`config.mk`:
```
export PLATFORM = ihp-sg13g2
export DESIGN_NAME = running_mean_window
export DESIGN_NICKNAME = d
export VERILOG_FILES = /design/src/rtl/running_mean_window.sv
export SDC_FILE = /design/constraint.sdc
export NUM_CORES = 1
export LEC_CHECK = 0
export ABC_AREA = 1
export BUFFER_PORTS_ARGS = -buffer_cell sg13g2_buf_2
export CORE_ASPECT_RATIO = 0.6
export CORE_MARGIN = 35
export CORE_UTILIZATION = 30
export CTS_CLUSTER_DIAMETER = 80
export DETAILED_ROUTE_END_ITERATION = 16
export GPL_TIMING_DRIVEN = 1
export SLEW_MARGIN = 20
export SYNTH_ARGS = -nofsm -noshare
export SYNTH_HDL_FRONTEND = slang
export SYNTH_SLANG_ARGS = --single-unit
```
`constraint.sdc`:
```
create_clock -name clk -period 3.7 [get_ports clk]
set_input_delay 0 -clock clk [delete_from_list [all_inputs] [get_ports clk]]
set_output_delay 0 -clock clk [all_outputs]
set_load 0.03 [all_outputs]
```
`src/rtl/running_mean_window.sv`:
```
// running_mean_window
// Sliding-window mean of |sample| feeding the threshold barrel shifter.
// Produces one registered (mean, shift) result per accepted sample behind a
// single output register with valid/ready on both sides.
// Optional build macro: MEAN_ROUND_EN (round-half-up output mean instead of
// truncation; the accumulator is identical in both builds).

module running_mean_window #(
    parameter int DATA_W   = 16,
    parameter int LOG2_WIN = 4
) (
    input  logic                     clk,
    input  logic                     rst,
    input  logic                     s_valid,
    output logic                     s_ready,
    input  logic signed [DATA_W-1:0] s_data,
    input  logic [4:0]               shift_k,
    output logic                     m_valid,
    input  logic                     m_ready,
    output logic [31:0]              m_mean,
    output logic [4:0]               m_shift,
    output logic                     warm
);

    localparam int WIN   = 1 << LOG2_WIN;
    localparam int ACC_W = DATA_W + LOG2_WIN;
    localparam int ABS_W = DATA_W - 1;

    localparam logic [DATA_W-1:0]   MOST_NEG  = {1'b1, {ABS_W{1'b0}}};
    localparam logic [LOG2_WIN:0]   LAST_FILL = (LOG2_WIN + 1)'(WIN - 1);

    typedef enum logic {
        FILL,
        RUN
    } state_t;

    state_t              state;
    logic [ACC_W-1:0]    acc;
    logic [ACC_W-1:0]    acc_next;
    logic [LOG2_WIN-1:0] wr_ptr;
    logic [LOG2_WIN:0]   fill_cnt;
    logic [ABS_W-1:0]    win_buf [WIN];
    logic [ABS_W-1:0]    abs_val;
    logic [ABS_W-1:0]    oldest;
    logic [DATA_W-1:0]   neg_data;
    logic [31:0]         mean_next;
    logic                accept;

`ifdef MEAN_ROUND_EN
    localparam logic [ACC_W:0] HALF = (ACC_W + 1)'(1) << (LOG2_WIN - 1);
    logic [ACC_W:0] rnd_sum;
`endif

    // The single output register can take a new result whenever it is empty
    // or being drained this cycle, so back-pressure is purely combinational.
    assign s_ready = !m_valid || m_ready;
    assign accept  = s_valid && s_ready;

    // Absolute value of the incoming sample; the most negative code has no
    // positive twin in DATA_W-1 bits, so it saturates to the largest magnitude.
    always_comb begin
        neg_data = -s_data;
        abs_val  = '0;
        if (s_data == MOST_NEG) begin
            abs_val = '1;
        end else if (s_data[DATA_W-1]) begin
            abs_val = neg_data[ABS_W-1:0];
        end else begin
            abs_val = s_data[ABS_W-1:0];
        end
    end

    // Window update: subtract the sample falling out of the window (zero while
    // the window is still filling) and add the new one; compute the output mean.
    always_comb begin
        oldest   = (state == RUN) ? win_buf[wr_ptr] : '0;
        acc_next = acc + ACC_W'(abs_val) - ACC_W'(oldest);
`ifdef MEAN_ROUND_EN
        rnd_sum   = {1'b0, acc_next} + HALF;
        mean_next = 32'(rnd_sum >> LOG2_WIN);
`else
        mean_next = 32'(acc_next >> LOG2_WIN);
`endif
    end

    // Circular window storage; deliberately not cleared by reset since the
    // FILL state ignores its contents until every slot has been rewritten.
    always_ff @(posedge clk) begin
        if (accept) begin
            win_buf[wr_ptr] <= abs_val;
        end
    end

    // FILL/RUN control plus accumulator, pointer and registered outputs.
    always_ff @(posedge clk) begin
        if (rst) begin
            state    <= FILL;
            warm     <= 1'b0;
            fill_cnt <= '0;
            acc      <= '0;
            wr_ptr   <= '0;
            m_valid  <= 1'b0;
            m_mean   <= '0;
            m_shift  <= '0;
        end else begin
            if (accept) begin
                acc     <= acc_next;
                wr_ptr  <= wr_ptr + 1'b1;
                m_mean  <= mean_next;
                m_shift <= shift_k;
                m_valid <= 1'b1;
                if (state == FILL) begin
                    fill_cnt <= fill_cnt + 1'b1;
                    if (fill_cnt == LAST_FILL) begin
                        state <= RUN;
                        warm  <= 1'b1;
                    end
                end
            end else if (m_ready) begin
                m_valid <= 1'b0;
            end
        end
    end

endmodule
```
Word level (Yosys, flattened, before mapping). Memory sizes are Yosys's and may differ from the RTL's. A register that Yosys moved wholly into a read port is not among the register bits. Index checks and enable logic that the tools add are counted.

Memory bits (read-only): 0. Latch bits: 0. Memories kept: 1. Bits in writable memories: 240. Register bits: 53.

Memory list: win_buf (depth 16, width 15, read ports 1, clocked after Yosys merged registers in 1, wr ports 1, RTL line 42) `logic [ABS_W-1:0] win_buf [WIN];`.

Order comparisons: 0. Equal/unequal tests: 2. Multiplexer cells: 11. $add $sub $neg: 5. Shift-type cells: 0. Div/mod/pow operators: 0. Reduce and logical (&&, ||, !) cells: 6. Bitwise operators: 1. $mul: 0.

Operators by type and width (count): $mux W15 (3); $add A20 B15 Y20 (1); $sub A20 B15 Y20 (1); $eq A16 B16 Y1 const B (1); $neg A15 Y15 (1); $mux W4 (2); $mux W1 (6); $add A5 B1 Y5 const B (1); $eq A5 B4 Y1 const B (1); $add A4 B1 Y4 const B (1); $reduce_and A3 Y1 (1); $reduce_and A2 Y1 (1); $reduce_bool A2 Y1 (1); $logic_and A1 B1 Y1 (1); $logic_not A1 Y1 (1); $logic_or A1 B1 Y1 (1); $not A1 Y1 (1).

Longest topological paths before layout. Gate-level depths: netlist (run 1).

Depth in word-level cells: 5. Depth in mapped cells: 36.

Worst setup path after synthesis (run 1). No wires, ideal clock.

Kind: reg2reg. From: reg with a tool-made name. To: reg acc[19]. Stages on the path, launching flop included: 29. Arrival time: 2.645 ns. Setup slack: 0.937 ns. Required time: 3.582 ns. Library setup time: 0.118 ns. Cells stage by stage: dfrbpq_1 buf_2 buf_4 buf_4 buf_4 buf_4 buf_4 buf_2 buf_4 buf_2 buf_2 a21oi_1 o21ai_1 nand3_1 nand3_1 a21o_1 xor2_1 xnor2_1 nor2b_1 inv_1 nand2_1 nor2_1 nand3_1 nand2_2 nand3_1 nand2b_1 nand2_1 nand2b_2 nor2b_2.

RTL lines: to (signal assigned) (RTL line 107) `acc <= acc_next;`; to (decl) (RTL line 38) `logic [ACC_W-1:0] acc;`.

==> results.toml, run 1 <==
[worst_setup_path]
reg2reg_to = "acc[19]"
cp_top_family = "simple AND/OR/NAND/NOR gates"
cp_slowest_cell = "dfrbpq_1"
crit_path_frequent_cell = "nand2_2"
path_max_fanout = 8
cp.required_ps = 3860
cp.depth = 36
r2r_cells = 36
cp.arrival_ps = 3510
crit_type = "reg -> reg"
worst-r2r-setup-slack_ps = 340
crit_end = "acc[19]"
cp-start-kind = "flop"
end_kind = "flop"
cp_num_buf_inv = 2
cpPeakStageDelay_ps = 270

[outcome]
outcome = "completed"

[final_layout]
diodes = 0
drive_above_1_share_pct = 6.66
layout.nets = 2109
seq_area_sq_um = 13800
syn_to_final_growth_pct = 17.8
multiInputGateArea_sq_um = 10900
n_fill_cell = 5547

[floorplanning]
tap_cells = 0
pin_count = 65
core_sq_um = 87600
die_h_microns = 302
die_w_microns = 457
dieArea_sq_um = 138000
start_util_pct = 30.7
num_rows = 60

[clock_network]
root_buffer = "buf_16"
clkTransAtPathRegs_ps = 30
ctsHtreeMaxLevel = 3
cts_tree = "built"
numCtsBuffers = 45
clk-insertion-delay-late_ps = 280
clock-sinks = 281
clockBufferDepth = 3

[power_and_ir_drop]
powerDensity_nw_per_um2 = 283
irDropWorstVdd_mv = 4.42
power_uw = 8970
p_leak_uw = 3.66

[routing]
route.detailed.drc = 0
via_count = 11758
routed_via_density = 5.63
ant_nets = 0
drtIter0Drc = 531
first_pass_iters = 5
wl_per_cell_microns = 27.2
totalWireLength_mm = 56.7

[timing]
finalSetupViolCount = 0
tightest_slew_ps = 771
fin_crit_sh_pct = 90.7
rsz0062_at_grt = "no"
tns_ps = 0
relSlewSlack_pct = 69.3
timing.final.crit_period_ps = 3360
fmax_mhz = 298
drv_fanout = 0
drv_slew = 0
hold_viol = 0
clock-skew-final_ps = 11.0

[place]
gp_congestion = 0.456
dp_hpwl_mm = 43.2
portBuffers = 48

[global_routing]
top_usage_layer = "Metal2"
antenna_found_initial = 0
grt_max_degree = 9
grt_use_total_pct = 5.25
gr-total-overflow = 0
grt_pass1_wl_mm = 85.9
grt_use_metal4_pct = 0
grt_pass1_vias = 12484
grt_use_metal3_pct = 9.97
grt_use_metal2_pct = 11.1

[synthesis]
yosysSeqAreaShare_pct = 51.1
synthCells = 1691
synth_top_area_share_pct = 51.1
yosys_register_bits = 281
synth_area_sq_um = 26900
synth.distinct_cells = 32
synth-main-ff-cell = "dfrbpq_1"
syn_avg_cell_area_sq_um = 15.9
yosys-top-cells-area = "dfrbpq_1 (51%), o21ai_1 (8.7%), mux2_1 (7.4%)"
yosysWarningCount = 1
yosys.area.top_type = "dfrbpq_1"

[job]
timing.max_cap.violations = 0

[hold_path]
hp-class = "in -> reg"
[cell usage after synthesis, types with 3 or more instances]
library cell	n
dfrbpq_1	281
o21ai_1	259
nand2_1	175
inv_1	170
a21oi_1	162
buf_1	131
mux2_1	110
nand3_1	107
nor2_1	55
xnor2_1	32
xor2_1	30
a21o_1	27
nand2_2	27
nand2b_1	25
buf_2	24
nor3_1	23
and2_1	14
buf_4	7
nor2b_1	5
buf_8	4
nand4_1	4
nand2b_2	3
nor2_2	3
[stage by stage]
step / setup slack, ps / util, % / instance area [sq um] / hold WS (ps) / cells
6_report: 344 / 36.2 / 31700 / 57.3 / 2088
2_1_floorplan: 937 / - / 29100 / 139 / 1986
5_1_grt: 2.22 / 36.2 / 31700 / 45.7 / 2088
4_1_cts: 288 / 36.2 / 31700 / 15.7 / 2088
3_3_place_gp: 334 / 33.5 / 29300 / 201 / 2030
3_5_place_dp: 268 / 33.5 / 29300 / 205 / 2030
[sequential cells by signal, summed over array words and instances (netlist names), named ones only]
register,cells
m_valid,1
state,1
warm,1
fill_cnt,5
win_buf,240
m_shift,5
acc,20
wr_ptr,4
[tightest hold or removal path: cells and delay by family]
kind / cells / cell delay, ps
buffers and inverters: 1 / 60
AND/OR/NAND/NOR: 1 / 130
AO/OA/AOI/OAI: 1 / 90
[cell usage in the layout (no fill, tap or decap), types with 3 or more instances in the layout]
| master | count |
|---|---|
| dlygate4sd3_1 | 7 |
| mux2_1 | 110 |
| nand2_2 | 27 |
| nor2_1 | 55 |
| a21o_1 | 27 |
| nand2b_1 | 25 |
| nand2_1 | 175 |
| nand3_1 | 107 |
| nand2b_2 | 3 |
| buf_16 | 50 |
| nor3_1 | 23 |
| tielo | 16 |
| inv_1 | 170 |
| xnor2_1 | 32 |
| a21oi_1 | 162 |
| and2_1 | 14 |
| o21ai_1 | 259 |
| nor2b_1 | 5 |
| nor2_2 | 3 |
| xor2_1 | 30 |
| buf_1 | 159 |
| tiehi | 281 |
| dfrbpq_1 | 281 |
| nand4_1 | 4 |
| buf_2 | 51 |
[power by group]
| part | internal, uW | switching (uW) |
|---|---|---|
| combinational | 546 | 762 |
| sequential | 4550 | 160 |
| clock | 1970 | 984 |
[logic make-up after synthesis]
kind of cell / share of synthesized area (%)
other: 0.0539
XOR/XNOR: 3.34
AO/OA/AOI/OAI: 15.6
multiplexers: 7.41
buffers and inverters: 8.50
flip-flops: 51.1
AND/OR/NAND/NOR: 14.0
[how the worst min path moves through the flow]
stage                     from    endpoint  slack, ps  depth (start not counted)
floorplan           shift_k[3]  m_shift[3]        140                          2
finish                 s_valid     m_valid         60                          3
global route           s_valid     m_valid         50                          3
detailed placement         rst        flop        210                          2
global placement           rst   wr_ptr[0]        200                          2
CTS                    s_valid     m_valid         20                          3
[layer usage]
metal   wire length (microns)  up-vias
Metal4                    923        2
Metal3                  28700      182
Metal2                  27100     5328
Metal5                      5        -
Metal1                      -     6246
[timing repair]
item                                    CTS  global route
resized for setup                         0             3
hold buffers                              7             0
setup buffers                             0             0
endpoints found under the hold margin    14             0
endpoints found under the setup margin    0             2
[area by class of cell]
cell class / count / share of cell area (%)
Clock buffer: 50 / 7.15
Clock inverter: 1 / 0.0172
Sequential cell: 281 / 43.4
Inverter: 170 / 2.92
Multi-Input combinational cell: 1072 / 34.2
Timing Repair Buffer: 217 / 5.46
Tie cell: 297 / 6.80
(Power assumes the default switching activity.)
==> run 2: changes to the inputs <==
Settings changed: CORE_MARGIN 35 to default, CTS_CLUSTER_SIZE from default to 4, RECOVER_POWER from default to 25.
==> run 2 against run 1 <==
The run now ends with fanout limit unresolved. Die area decreased by 18%. Highest routed layer unchanged. Sequential share of layout area decreased by 2.7 points. Register-to-register slack about the same. Hold slack got worse by 12 ps.
==> results.toml, run 2 (synthesis gave the netlist of run 1 again) <==
[worst_setup_path]
cp.required_ps = 3900
cp.arrival_ps = 3550
cp-start-kind = "flop"
end_kind = "flop"
crit_type = "reg -> reg"
cpPeakStageDelay_ps = 260
r2r_cells = 29
crit_path_frequent_cell = "nand3_1"
cp_slowest_cell = "dfrbpq_1"
path_max_fanout = 8

[outcome]
violations = "fanout limit"
outcome = "complete, but fails checks"

[clock_network]
root_buffer = "buf_16"
cts_tree = "built"
numCtsBuffers = 88
clkTransAtPathRegs_ps = 20
clk-insertion-delay-late_ps = 320
clock-sinks = 281
clockBufferDepth = 3
ctsHtreeMaxLevel = 4

[routing]
via_count = 12048
wl_per_cell_microns = 25.7
route.detailed.drc = 0
totalWireLength_mm = 55.0
drtIter0Drc = 556
first_pass_iters = 5
ant_nets = 0
routed_via_density = 5.63

[timing]
drv_slew = 0
tns_ps = 0
clock-skew-final_ps = 14.4
rsz0062_at_grt = "no"
tightest_slew_ps = 960
fmax_mhz = 298
drv_fanout = 1
fin_crit_sh_pct = 90.6
relSlewSlack_pct = 61.7
timing.final.crit_period_ps = 3350
hold_viol = 0
finalSetupViolCount = 0

[global_routing]
grt_pass1_wl_mm = 86.1
grt_max_degree = 17
antenna_found_initial = 0
grt_pass1_vias = 12768
gr-total-overflow = 0
grt_use_total_pct = 6.36

[place]
dp.cells = 2034
dp_hpwl_mm = 40.9
gp_congestion = 0.456
portBuffers = 48

[power_and_ir_drop]
irDropWorstVdd_mv = 3.91
powerDensity_nw_per_um2 = 330
p_leak_uw = 3.69

[final_layout]
n_fill_cell = 5468
largest-register = "win_buf"
largest_registers = "win_buf x240, acc x20"
diodes = 0
syn_to_final_growth_pct = 25.7
layout.nets = 2156
drive_above_1_share_pct = 7.48
fin_cells = 2140
mostFrequentLayoutCells = "dfrbpq_1 (281), tiehi (281), o21ai_1 (259), buf_1 (182), nand2_1 (179)"
largest_register_ffs = 240

[floorplanning]
die_h_microns = 267
num_rows = 61
dieArea_sq_um = 113000
die_w_microns = 422
start_util_pct = 30.2
pin_count = 65
core_sq_um = 89100
tap_cells = 0

[hold_path]
hp-class = "in -> reg"
min_path_cells = 3

[job]
timing.max_cap.violations = 0
## run 2: per-stage QoR
| stage | hold slack [ps] | area (sq um) | worst slack, ps | utilization (%) | power [uW] |
|---|---|---|---|---|---|
| 5_1_grt | 57.7 | 33800 | 72.4 | 38.0 | 11500 |
| 3_5_place_dp | 195 | 29400 | 370 | 33.0 | 6010 |
| 2_1_floorplan | 139 | 29100 | 937 | - | 5700 |
| 6_report | 45.1 | 33800 | 349 | 38.0 | 11200 |
| 4_1_cts | 20.2 | 33900 | 374 | 38.1 | 11200 |
| 3_3_place_gp | 193 | 29400 | 457 | 33.0 | 5980 |
## run 2: final timing paths
check,from,slack [ps],end
worst max-delay path,flop,350,acc[18]
worst min-delay path,s_valid,50,m_shift[2]
worst max register to register,flop,350,acc[18]
worst min register to register,m_shift[2],280,m_shift[2]
## run 2: layer usage
layer   track usage [%]  wire length [microns]  up-vias
Metal5                0                      6        -
Metal4           0.0627                   1150        2
Metal2             13.0                  25200     5470
Metal1                -                      -     6364
Metal3             12.3                  28600      212
## run 2: timing repair
item | in CTS | in global routing
resized for setup | 0 | 0
endpoints found under the hold margin | 13 | 0
setup buffers | 0 | 0
endpoints found under the setup margin | 0 | 0
hold buffers | 7 | 0
## run 2: where the power goes
part	total (uW)	internal [uW]	switching [uW]
clock network	5150	3790	1360
logic	1310	539	767
registers	4710	4550	154
## run 2: critical path, delay by kind of cell (launching register included)
family / cells / cell delay [ps]
AO/OA/AOI/OAI: 3 / 310
XOR/XNOR: 2 / 300
buffers and inverters: 6 / 960
flip-flops: 1 / 260
AND/OR/NAND/NOR: 18 / 1390
## run 2: final cells by class
| class | count | area, sq um | area share (%) |
|---|---|---|---|
| clock buffer | 97 | 4400 | 13.0 |
| clock inverter | 2 | 12.7 | 0.0375 |
| inverter | 170 | 925 | 2.73 |
| multi-input combinational | 1072 | 10800 | 32.0 |
| sequential | 281 | 13800 | 40.7 |
| tie | 297 | 2160 | 6.37 |
| timing repair buffer | 221 | 1750 | 5.18 |
